`src/rtl/axi_lite_pkg.sv`:
```
// Shared definitions for the ALU slave: op codes, bus field positions,
// FSM state types and per-unit default latencies.
package axi_lite_pkg;

  // ALU operation codes carried in IN[11:8]; 9..15 produce a zero result
  localparam logic [3:0] OP_ADD  = 4'd0;
  localparam logic [3:0] OP_SUB  = 4'd1;
  localparam logic [3:0] OP_AND  = 4'd2;
  localparam logic [3:0] OP_OR   = 4'd3;
  localparam logic [3:0] OP_XOR  = 4'd4;
  localparam logic [3:0] OP_NOT  = 4'd5;
  localparam logic [3:0] OP_SHL  = 4'd6;
  localparam logic [3:0] OP_SHR  = 4'd7;
  localparam logic [3:0] OP_PASS = 4'd8;

  // Read request IN = {ID, OP, SRCA, SRCB}
  localparam int IN_ID_LO   = 12;
  localparam int IN_OP_LO   = 8;
  localparam int IN_SRCA_LO = 4;
  localparam int IN_SRCB_LO = 0;

  // Write address AWIN = {ID, ADDR, LEN}
  localparam int AW_ID_LO   = 8;
  localparam int AW_ADDR_LO = 4;
  localparam int AW_LEN_LO  = 0;

  // Write response BRESP = {ID, ERR}
  localparam int BRESP_ID_LO = 1;
  localparam int BRESP_ERR   = 0;

  // Default response latencies per unit type
  localparam logic [4:0] DELAY_ALU = 5'd10;
  localparam logic [4:0] DELAY_MEM = 5'd20;
  localparam logic [4:0] DELAY_IO  = 5'd30;

  typedef enum logic [1:0] {
    R_IDLE = 2'd0,
    R_WAIT = 2'd1,
    R_RESP = 2'd2
  } rstate_e;

  typedef enum logic [1:0] {
    W_IDLE = 2'd0,
    W_DATA = 2'd1,
    W_WAIT = 2'd2,
    W_RESP = 2'd3
  } wstate_e;

  // A programmed latency of zero still costs one cycle
  function automatic logic [4:0] eff_delay(input logic [4:0] d);
    return (d == 5'd0) ? 5'd1 : d;
  endfunction

endpackage

```
`src/rtl/alu_slave_delay_counter.sv`:
```
// Loadable down-counter that stretches a channel's response; done marks
// the final wait cycle.
module delay_counter
  import axi_lite_pkg::*;
(
  input  logic       clk,
  input  logic       rst,
  input  logic       load,
  input  logic [4:0] load_val,
  input  logic       en,
  output logic       done
);

  logic [4:0] count;

  // Load the clamped latency, then count down and park at 1
  always_ff @(posedge clk or negedge rst) begin
    if (!rst) begin
      count <= 5'd0;
    end else if (load) begin
      count <= eff_delay(load_val);
    end else if (en && (count > 5'd1)) begin
      count <= count - 5'd1;
    end
  end

  assign done = (count == 5'd1);

endmodule

```
`src/rtl/alu_slave.sv`:
```
// Bus-style ALU slave: 16x8 operand register file filled by a burst write
// channel, single-beat ALU reads, each response stretched by DELAY.
module alu_slave
  import axi_lite_pkg::*;
(
  input  logic        clk,
  input  logic        rst,
  input  logic        ARVALID,
  output logic        ARREADY,
  input  logic [15:0] IN,
  output logic        RVALID,
  input  logic        RREADY,
  output logic        RLAST,
  output logic [8:0]  OUT,
  input  logic        AWVALID,
  output logic        AWREADY,
  input  logic [11:0] AWIN,
  input  logic        WVALID,
  output logic        WREADY,
  input  logic [7:0]  WDATA,
  input  logic        WLAST,
  output logic        BVALID,
  input  logic        BREADY,
  output logic [4:0]  BRESP,
  input  logic [4:0]  DELAY,
  output logic        RIDLE,
  output logic        WIDLE,
  output logic        RIDLE_prev,
  output logic        WIDLE_prev
);

  logic [7:0] regs [16];

  rstate_e    r_state;
  logic [3:0] rd_id;
  logic [3:0] rd_op;
  logic [7:0] op_a;
  logic [7:0] op_b;
  logic       r_load;
  logic       r_en;
  logic       r_done;

  wstate_e    w_state;
  logic [3:0] wr_id;
  logic [3:0] wr_addr;
  logic [3:0] wr_len;
  logic [3:0] beat;
  logic       w_beat;
  logic       w_end;
  logic       w_err;
  logic       w_en;
  logic       w_done;

  // The read response carries no ID, so the latched read ID is informational
  logic unused_rd_id;
  assign unused_rd_id = ^rd_id;

  function automatic logic [8:0] alu_result(input logic [3:0] op,
                                            input logic [7:0] a,
                                            input logic [7:0] b);
    logic [8:0] res;
    case (op)
      OP_ADD:  res = {1'b0, a} + {1'b0, b};
      OP_SUB:  res = {1'b0, a} - {1'b0, b};
      OP_AND:  res = {1'b0, a & b};
      OP_OR:   res = {1'b0, a | b};
      OP_XOR:  res = {1'b0, a ^ b};
      OP_NOT:  res = {1'b0, ~a};
      OP_SHL:  res = {a[7], a[6:0], 1'b0};
      OP_SHR:  res = {a[0], 1'b0, a[7:1]};
      OP_PASS: res = {1'b0, a};
      default: res = 9'd0;
    endcase
    return res;
  endfunction

  assign r_load = (r_state == R_IDLE) && ARVALID;
  assign r_en   = (r_state == R_WAIT);

  assign w_beat = (w_state == W_DATA) && WVALID;
  assign w_end  = w_beat && (WLAST || (beat == wr_len));
  assign w_err  = !(WLAST && (beat == wr_len));
  assign w_en   = (w_state == W_WAIT);

  delay_counter u_rd_delay (
    .clk      (clk),
    .rst      (rst),
    .load     (r_load),
    .load_val (DELAY),
    .en       (r_en),
    .done     (r_done)
  );

  delay_counter u_wr_delay (
    .clk      (clk),
    .rst      (rst),
    .load     (w_end),
    .load_val (DELAY),
    .en       (w_en),
    .done     (w_done)
  );

  // Register file: burst beats write at ADDR+beat, wrapping within 16 entries
  always_ff @(posedge clk or negedge rst) begin
    if (!rst) begin
      for (int i = 0; i < 16; i++) regs[i] <= 8'd0;
    end else if (w_beat) begin
      regs[wr_addr + beat] <= WDATA;
    end
  end

  // Read FSM: sample operands at accept, compute after the delay, hold until RREADY
  always_ff @(posedge clk or negedge rst) begin
    if (!rst) begin
      r_state <= R_IDLE;
      ARREADY <= 1'b1;
      RVALID  <= 1'b0;
      OUT     <= 9'd0;
      rd_id   <= 4'd0;
      rd_op   <= 4'd0;
      op_a    <= 8'd0;
      op_b    <= 8'd0;
    end else begin
      case (r_state)
        R_IDLE: begin
          if (ARVALID) begin
            rd_id   <= IN[IN_ID_LO +: 4];
            rd_op   <= IN[IN_OP_LO +: 4];
            op_a    <= regs[IN[IN_SRCA_LO +: 4]];
            op_b    <= regs[IN[IN_SRCB_LO +: 4]];
            ARREADY <= 1'b0;
            r_state <= R_WAIT;
          end
        end
        R_WAIT: begin
          if (r_done) begin
            OUT     <= alu_result(rd_op, op_a, op_b);
            RVALID  <= 1'b1;
            r_state <= R_RESP;
          end
        end
        R_RESP: begin
          if (RREADY) begin
            RVALID  <= 1'b0;
            ARREADY <= 1'b1;
            r_state <= R_IDLE;
          end
        end
        default: begin
          RVALID  <= 1'b0;
          ARREADY <= 1'b1;
          r_state <= R_IDLE;
        end
      endcase
    end
  end

  // Write FSM: accept address, take beats until WLAST or LEN+1, then delayed response
  always_ff @(posedge clk or negedge rst) begin
    if (!rst) begin
      w_state <= W_IDLE;
      AWREADY <= 1'b1;
      WREADY  <= 1'b0;
      BVALID  <= 1'b0;
      BRESP   <= 5'd0;
      wr_id   <= 4'd0;
      wr_addr <= 4'd0;
      wr_len  <= 4'd0;
      beat    <= 4'd0;
    end else begin
      case (w_state)
        W_IDLE: begin
          if (AWVALID) begin
            wr_id   <= AWIN[AW_ID_LO +: 4];
            wr_addr <= AWIN[AW_ADDR_LO +: 4];
            wr_len  <= AWIN[AW_LEN_LO +: 4];
            beat    <= 4'd0;
            AWREADY <= 1'b0;
            WREADY  <= 1'b1;
            w_state <= W_DATA;
          end
        end
        W_DATA: begin
          if (w_end) begin
            BRESP[BRESP_ID_LO +: 4] <= wr_id;
            BRESP[BRESP_ERR]        <= w_err;
            WREADY  <= 1'b0;
            w_state <= W_WAIT;
          end else if (w_beat) begin
            beat <= beat + 4'd1;
          end
        end
        W_WAIT: begin
          if (w_done) begin
            BVALID  <= 1'b1;
            w_state <= W_RESP;
          end
        end
        W_RESP: begin
          if (BREADY) begin
            BVALID  <= 1'b0;
            AWREADY <= 1'b1;
            w_state <= W_IDLE;
          end
        end
        default: begin
          WREADY  <= 1'b0;
          BVALID  <= 1'b0;
          AWREADY <= 1'b1;
          w_state <= W_IDLE;
        end
      endcase
    end
  end

  assign RLAST = RVALID;
  assign RIDLE = (r_state == R_IDLE);
  assign WIDLE = (w_state == W_IDLE);

  // One-cycle-old idle copies so the master can spot an idle rising edge
  always_ff @(posedge clk or negedge rst) begin
    if (!rst) begin
      RIDLE_prev <= 1'b1;
      WIDLE_prev <= 1'b1;
    end else begin
      RIDLE_prev <= RIDLE;
      WIDLE_prev <= WIDLE;
    end
  end

endmodule

```
`config.mk`:
```
export PLATFORM = ihp-sg13g2
export DESIGN_NAME = alu_slave
export DESIGN_NICKNAME = d
export VERILOG_FILES = /design/src/rtl/axi_lite_pkg.sv /design/src/rtl/alu_slave_delay_counter.sv /design/src/rtl/alu_slave.sv
export SDC_FILE = /design/constraint.sdc
export NUM_CORES = 1
export LEC_CHECK = 0
export ABC_AREA = 1
export BUFFER_PORTS_ARGS = -buffer_cell sg13g2_buf_2
export CORE_ASPECT_RATIO = 1.4
export CORE_UTILIZATION = 45
export CTS_CLUSTER_DIAMETER = 100
export CTS_CLUSTER_SIZE = 7
export DETAILED_ROUTE_END_ITERATION = 8
export GPL_ROUTABILITY_DRIVEN = 0
export GPL_TIMING_DRIVEN = 0
export SLEW_MARGIN = 20
export SYNTH_ARGS = -nofsm -noshare
export SYNTH_HDL_FRONTEND = slang
export SYNTH_SLANG_ARGS = --single-unit
```
`constraint.sdc`:
```
create_clock -name clk -period 3.24 [get_ports clk]
set_input_delay 0.972 -clock clk [delete_from_list [all_inputs] [get_ports clk]]
set_output_delay 0.972 -clock clk [all_outputs]
set_load 0.02 [all_outputs]
```
==> impl_metrics.ini, run 1 <==
[route]
drc_errors = 0
dr_wl_metal3_mm = 21.2
vias = 11700
routed_wl_mm = 55.6
wl_metal2_mm = 25.8
wire_per_inst_um = 33.8
via_per_inst = 7.09
drt_iter0_drc = 1137
top_layer_used = Metal5
wl_metal4_mm = 7.94
drtPass1Iterations = 5
drtAntennaViolNets = 0

[setup_path]
r2r-end = regs[117]
start_kind = primary input
ff2ff_path_depth = 12
reg2reg_slack_ns = 1.02
arrival_ns = 2.62
cp.required_ns = 3.49
crit_type = in -> reg
worstSetupEndpointType = flip-flop
critPathMaxFanout = 8
regToRegStartpoint = beat[1]

[global_routing]
grt_pass1_vias = 11100
antenna_found_initial = 0
grt_pass1_wl_mm = 81.7
groute.usage.overall_pct = 12.0
grt_start_max_net_pins = 17
grt-ovfl-total = 0

[power_and_ir_drop]
total_power_uw = 10400
ir_worst_vdd_mv = 8.27
pwr_density_cell_nw_per_um2 = 449
p_leak_uw = 1.41

[clock_tree]
cts.path.max_buffers = 3
cts_setup_buffers = 0
htreeDepth = 5
clock-sinks = 199
cts_resized = 0
cts_hold_buf = 0
clk_pin_slew_ns = 0.03
numCtsBuffers = 49
cts_root_buf = buf_8
cts_tree = built
clock_latency_ns = 0.39

[yosys]
synth.net_count = 1466
synth_area_leaders = dfrbpq_1 (48%), o21ai_1 (14%), a21oi_1 (8.0%), nand2_1 (7.6%), inv_1 (4.0%)
synth_ff_type = dfrbpq_1
yosysSeqAreaShare_pct = 48.2
synth_top_area_share_pct = 48.2
synthTopCellsByCount = o21ai_1 (310), nand2_1 (213), dfrbpq_1 (199)
synth-seq-cells = 199
syn-cell-area_um2 = 20200
synth_most_common_cell = o21ai_1
synthCells = 1417
synthDistinctLibCells = 31
synth_area_leader_cell = dfrbpq_1
synth_area_per_cell_um2 = 14.3
ys_warn_count = 1

[floorplan]
dieArea_um2 = 61200
rows = 65
core_area_um2 = 43900
die_h_um = 286
num_io_pins = 73
die-width_um = 214
initial_core_util_pct = 46.1
taps = 0

[min_path]
hp-start = regs[63]
whs_path_depth = 2
hold_end = regs[63]
hp-class = reg -> reg

[finish]
drive_above_1_share_pct = 8.93
nFillCells = 2576
instances_no_fill = 1647
fin_util_pct = 52.7
final_nets = 1691
antenna_cells = 0
area_delta_synth_final_pct = 14.4

[run_status]
violations = fanout limit
status = finished, violations left

[timing]
rsz0062_at_grt = false
slew_viol_final = 0
max_freq_mhz = 421
hold_viol_final = 0
relSlewSlack_pct = 70.7
fin_crit_sh_pct = 73.3
clock_skew_ns = 0.00935
drv_fanout = 1
tightest_slew_ns = 0.734
finalSetupViolCount = 0
post-route-min-period_ns = 2.38

[place]
dpl.cell_count = 1591
dp_hpwl_mm = 44.2
io_buffers = 60

[flow_run]
maxCapViolCount = 0
[cells in the final DEF (no fill, tap or decap), types with 5 or more instances in the layout]
cell and count:
o21ai_1 310, nand2_1 213, dfrbpq_1 199, buf_1 193, a21oi_1 179, inv_1 155
buf_2 73, nand3_1 58, nor2_1 45, buf_8 35, a22oi_1 31, nand3b_1 19
xnor2_1 18, mux2_1 17, buf_16 16, nand2_2 13, nor4_1 11, nand2b_1 11
nor3_1 10, a21o_1 9, xor2_1 8, and2_1 6, nor2_2 5
[final cells by class]
| cell class | count | area (um2) | area share, % |
|---|---|---|---|
| flip-flops and latches | 199 | 9750 | 42.1 |
| multi-input cells | 974 | 8910 | 38.5 |
| clock buffers | 49 | 1500 | 6.50 |
| repair buffers | 174 | 1370 | 5.93 |
| inverters | 150 | 824 | 3.56 |
| plain buffers | 94 | 738 | 3.19 |
| clock inverters | 7 | 38.1 | 0.165 |
[sequential cells by signal (all words and copies together) (netlist names), 2 cells and up]
signal            cells
regs                128
OUT                   9
op_a                  8
op_b                  8
BRESP                 5
u_rd_delay.count      5
u_wr_delay.count      5
beat                  4
rd_op                 4
wr_addr               4
wr_id                 4
wr_len                4
r_state               2
w_state               2
[kinds of logic after synthesis]
kind of cell | Yosys count | share of synthesized area [%]
AOI/OAI and AO/OA | 533 | 24.5
buffers and inverters | 244 | 7.73
xor gates and xnor gates | 26 | 1.87
muxes | 17 | 1.53
and+or+nand+nor | 398 | 16.2
DFF | 199 | 48.2
[through the flow]
stage | TNS, ns | hold slack [ns] | area [um2] | setup slack (ns)
2_1_floorplan | 0 | 0.268 | 20200 | 1.28
3_3_place_gp | -73.65 | 0.279 | 20800 | -0.504
3_5_place_dp | 0 | 0.281 | 21600 | 0.548
4_1_cts | 0 | 0.290 | 23100 | 0.945
5_1_grt | 0 | 0.298 | 23100 | 0.788
6_report | 0 | 0.286 | 23100 | 0.864
[worst max-delay path: stages]
cell and delay, ns:
buf_1 0.10, buf_1 0.12, buf_1 0.17, buf_1 0.13, buf_1 0.20, buf_1 0.15
buf_1 0.25, o21ai_1 0.13, nand3_1 0.07, nand3b_1 0.22, a22oi_1 0.13
[where the power goes]
part	internal (uW)	switching, uW	total, uW
clock network	1470	772	2250
logic	1040	1760	2800
registers	4830	510	5340
total	7340	3040	10400
[metal layers]
metal / track usage (%) / up-vias
Metal1: - / 5409
Metal2: 30.0 / 5367
Metal3: 16.6 / 835
Metal4: 2.89 / 74
Metal5: 0.191 / -
[worst max path at each step]
stage | cells past startpoint | to | from
5_1_grt | 12 | regs[126] | beat[1]
3_5_place_dp | 7 | regs[96] | WVALID
4_1_cts | 7 | regs[96] | WVALID
2_1_floorplan | 8 | op_a[0] | IN[6]
3_3_place_gp | 1 | u_wr_delay.count[1] | rst
6_report | 11 | op_b[3] | IN[2]
(Power assumes the default switching activity.)
==> inputs of run 2 (changes only) <==
- PLACE_DENSITY: default -> 0.66
- clock period: 3.24 -> 1.95 ns (I/O delays scaled with it)
==> impl_metrics.ini, run 2 (synthesis gave the netlist of run 1 again) <==
[run_status]
status = finished, violations left
violations = fanout limit

[route]
via_per_inst = 6.99
drt_iter0_drc = 1229
drc_errors = 0
drtPass1Iterations = 4
drtAntennaViolNets = 0
wire_per_inst_um = 32.9
vias = 11600
routed_wl_mm = 54.8

[timing]
post-route-min-period_ns = 1.89
max_freq_mhz = 528
drv_fanout = 1
relSlewSlack_pct = 70.7
hold_viol_final = 0
fin_crit_sh_pct = 97.2
slew_viol_final = 0
hold_ws_ns = 0.286
setup-tns-final_ns = 0
tightest_slew_ns = 0.734
finalSetupViolCount = 0
clock_skew_ns = 0.0143

[global_routing]
use_metal4_pct = 2.62
grt_use_metal3_pct = 16.4
grt_start_max_net_pins = 17
groute.usage.overall_pct = 11.9
grt-ovfl-total = 0
top_usage_layer = Metal2
antenna_found_initial = 0
grt_pass1_wl_mm = 81.1
grt_pass1_vias = 11100
grt_use_metal2_pct = 30.0

[floorplan]
dieArea_um2 = 61200
die_h_um = 286
taps = 0
core_area_um2 = 43900
num_io_pins = 73
initial_core_util_pct = 46.1
die-width_um = 214
rows = 65

[finish]
fin_util_pct = 53.3
area_delta_synth_final_pct = 15.6
top_regs = regs (128), OUT (9)
final_common_cell = o21ai_1
drive_above_1_share_pct = 10.2
antenna_cells = 0
largest_reg_flops = 128
mostFrequentLayoutCells = o21ai_1 (310), nand2_1 (205), buf_1 (200)
regMostFlops = regs
finalInstanceArea_um2 = 23400
final_nets = 1708

[setup_path]
crit_type = in -> reg
start_kind = primary input
critPathMaxFanout = 8
arrival_ns = 2.16
cp.required_ns = 2.21
worstSetupEndpointType = flip-flop

[power_and_ir_drop]
pwr_density_cell_nw_per_um2 = 750
ir_worst_vdd_mv = 12.5
p_leak_uw = 1.40
power.internal_uw = 12400
p_seq_share_pct = 50.6
p_switching_uw = 5120
switching_share_pct = 29.2
pwr-share-comb_pct = 28.2
clkPwrFrac_pct = 21.2

[clock_tree]
clock_latency_ns = 0.39
cts_tree = built
clock-sinks = 199
cts_root_buf = buf_8
clk_pin_slew_ns = 0.03
cts_hold_buf = 0
numCtsBuffers = 49
htreeDepth = 5
cts.path.max_buffers = 3

[flow_run]
maxCapViolCount = 0

[place]
io_buffers = 60
dp_hpwl_mm = 43.4
placed_cell_area_um2 = 21600

[min_path]
hp-class = reg -> reg
## run 2: cell count changes in the layout (fill, tap and decap cells not counted), sizes merged
| cell | change |
|---|---|
| buf | +17 |
## run 2: final timing paths
kind,slack (ns),to,depth (start not counted),start
min in group asynchronous,0.78,regs[31],3,rst
hold / removal,0.29,regs[82],2,regs[82]
setup / recovery,0.06,op_a[5],10,IN[6]
max in group asynchronous,0.28,regs[105],6,rst
hold reg to reg,0.29,regs[82],2,regs[82]
setup reg to reg,0.07,regs[111],15,beat[1]
## run 2: layout make-up
cell class | instances | area [um2]
buffer | 94 | 738
clock buffer | 49 | 1500
clock inverter | 7 | 38.1
fill | 2530 | 20500
inverter | 150 | 826
multi-input combinational | 974 | 8960
sequential | 199 | 9750
timing repair buffer | 191 | 1560
## run 2: timing repair
| item | 4_1_cts | 5_1_grt |
|---|---|---|
| gates resized for setup | 6 | 13 |
| setup endpoints to repair | 58 | 100 |
| setup buffers | 4 | 13 |
| pin swaps | 1 | 9 |
| cloned | 0 | 0 |
## run 2: worst max-delay path, stage by stage
cell and delay (ns):
buf_1 0.12, buf_1 0.14, buf_1 0.24, buf_1 0.18, buf_1 0.29, a21oi_1 0.14, o21ai_1 0.14, nand3_1 0.16
nand3_1 0.10, o21ai_1 0.06
## run 2: per-stage QoR
| step | total power [uW] | instances | worst slack (ns) |
|---|---|---|---|
| floorplan | 11800 | 1417 | 0.377 |
| global placement | 13300 | 1477 | -1.36 |
| detailed placement | 13500 | 1591 | -0.359 |
| CTS | 17300 | 1651 | -0.00463 |
| global route | 18400 | 1664 | -0.0329 |
| finish | 17500 | 1664 | 0.0551 |
## run 2: layer usage
| metal | vias up | wire length, um |
|---|---|---|
| Metal5 | - | 510 |
| Metal4 | 67 | 7620 |
| Metal3 | 784 | 21000 |
| Metal2 | 5332 | 25700 |
| Metal1 | 5444 | - |
## run 2: power by group through the flow
stage	Combinational, uW	Sequential [uW]	Clock (uW)
after detailed placement	4560	8910	0
after global routing	5480	9010	3940
after global placement	4350	8910	0
final	4950	8870	3710
after floorplan	3170	8680	0
after CTS	4710	8870	3740
==> inputs of run 3 (changes only) <==
- SETUP_SLACK_MARGIN: default -> 0.1
- TNS_END_PERCENT: default -> 1
==> impl_metrics.ini, run 3 (synthesis gave the netlist of run 1 again) <==
[run_status]
status = finished, violations left
violations = fanout limit

[setup_path]
reg2reg_slack_ns = 0.10
cp.required_ns = 2.20
start_kind = primary input
regToRegStartpoint = beat[1]
cp_slowest_cell = buf_1
critPathTopFamily = buffers and inverters
arrival_ns = 2.13
crit_buf_inv = 7
cp_common_cell = buf_1
worstSetupEndpointType = flip-flop
critPathMaxStageDelay_ns = 0.20
critPathMaxFanout = 8
r2r-end = regs[16]
crit_type = in -> reg
cp_cell_sequence = buf_1 > buf_1 > buf_1 > buf_1 > buf_1 > buf_1 > buf_1 > o21ai_1 > a21oi_1 > nand3b_1 > a22oi_1
ff2ff_path_depth = 14
critPathLaunch = IN[2]

[finish]
multi_input_area_um2 = 8970
drive_above_1_share_pct = 10.0
antenna_cells = 0
largest_reg_flops = 128
area_delta_synth_final_pct = 15.8
top_regs = regs (128), OUT (9)
regMostFlops = regs
nFillCells = 2520
mostFrequentLayoutCells = o21ai_1 (310), buf_1 (209), nand2_1 (205)
final_common_cell = o21ai_1
finalInstanceArea_um2 = 23400
register_area_um2 = 9750
final_nets = 1713

[timing]
setup-tns-final_ns = 0
drv_fanout = 1
post-route-min-period_ns = 1.88
fin_crit_sh_pct = 96.2
hold_ws_ns = 0.285
finalSetupViolCount = 0
hold_viol_final = 0
max_freq_mhz = 533
relSlewSlack_pct = 70.4
slew_viol_final = 0
tightest_slew_ns = 0.741
clock_skew_ns = 0.0139
rsz0062_at_grt = true

[route]
drt_iter0_drc = 1152
drtPass1Iterations = 5
wire_per_inst_um = 32.9
drc_errors = 0
routed_wl_mm = 54.9
drtAntennaViolNets = 0
vias = 11600
via_per_inst = 6.95

[global_routing]
grt_pass1_wl_mm = 81.2
grt_start_max_net_pins = 17
antenna_found_initial = 0
groute.usage.overall_pct = 11.9
grt-ovfl-total = 0
grt_pass1_vias = 11100

[flow_run]
maxCapViolCount = 0

[place]
dp_hpwl_mm = 43.4
placed_cell_area_um2 = 21600
io_buffers = 60

[floorplan]
die-width_um = 214
num_io_pins = 73
dieArea_um2 = 61200
core_area_um2 = 43900
die_h_um = 286
rows = 65
taps = 0
initial_core_util_pct = 46.1

[clock_tree]
clk_pin_slew_ns = 0.03
numCtsBuffers = 49
cts.path.max_buffers = 3
cts_tree = built
clock_latency_ns = 0.39
htreeDepth = 5
clock-sinks = 199
cts_hold_buf = 0
cts_root_buf = buf_8

[min_path]
whs_path_depth = 2
hp-class = reg -> reg
hold_end = regs[55]
hp-start = regs[55]

[power_and_ir_drop]
pwr_density_cell_nw_per_um2 = 750
p_leak_uw = 1.40
ir_worst_vdd_mv = 11.0
==> run 3: cell types whose count changed in the layout (fill, tap and decap cells not counted) <==
cell,change
buf_1,+9
buf_2,-4
nor3_1,-1
nor3_2,+1
==> run 3: worst max-delay path by stage <==
stage	endpoint	slack, ns	cells past startpoint
after floorplan	op_a[0]	0.38	8
after global placement	BRESP[3]	-1.36	1
after detailed placement	regs[101]	-0.36	7
after CTS	regs[75]	0.05	12
after global routing	regs[25]	-0.02	14
final	op_b[3]	0.07	11
==> run 3: cell type report <==
type / instances / share of cell area, %
buffer: 94 / 3.15
clock buffer: 49 / 6.43
clock inverter: 7 / 0.163
inverter: 150 / 3.53
multi-input combinational: 974 / 38.3
sequential: 199 / 41.6
timing repair buffer: 196 / 6.77
==> run 3: tightest hold or removal path: cells and delay by family (launching register included) <==
family,cells,cell delay [ns]
and+or+nand+nor,1,0.04
AOI/OAI and AO/OA,1,0.04
DFF,1,0.17
==> run 3: per-stage QoR <==
| stage | setup slack (ns) | power, uW | utilization [%] | std cells |
|---|---|---|---|---|
| CTS | 0.0533 | 17300 | 53.0 | 1653 |
| detailed placement | -0.359 | 13500 | 49.2 | 1591 |
| global placement | -1.36 | 13300 | 47.3 | 1477 |
| finish | 0.0742 | 17600 | 53.4 | 1669 |
| global route | -0.0158 | 18400 | 53.4 | 1669 |
| floorplan | 0.377 | 11800 | - | 1417 |
==> run 3: repair_timing <==
action	CTS	global route
setup endpoints to repair	95	121
setup buffers	6	16
gates cloned	0	0
resized for setup	7	10
pin swaps	4	9
==> run 3: per-layer routing <==
metal	routed length (um)	global-route usage, %	vias to the layer above
Metal1	-	-	5461
Metal2	25800	30.1	5345
Metal3	21200	16.4	751
Metal4	7520	2.62	48
Metal5	372	0.0809	-
==> run 3: power by group <==
| group | switching [uW] | internal, uW |
|---|---|---|
| clock network | 1260 | 2450 |
| logic | 3020 | 1950 |
| registers | 863 | 8020 |
| total | 5150 | 12400 |
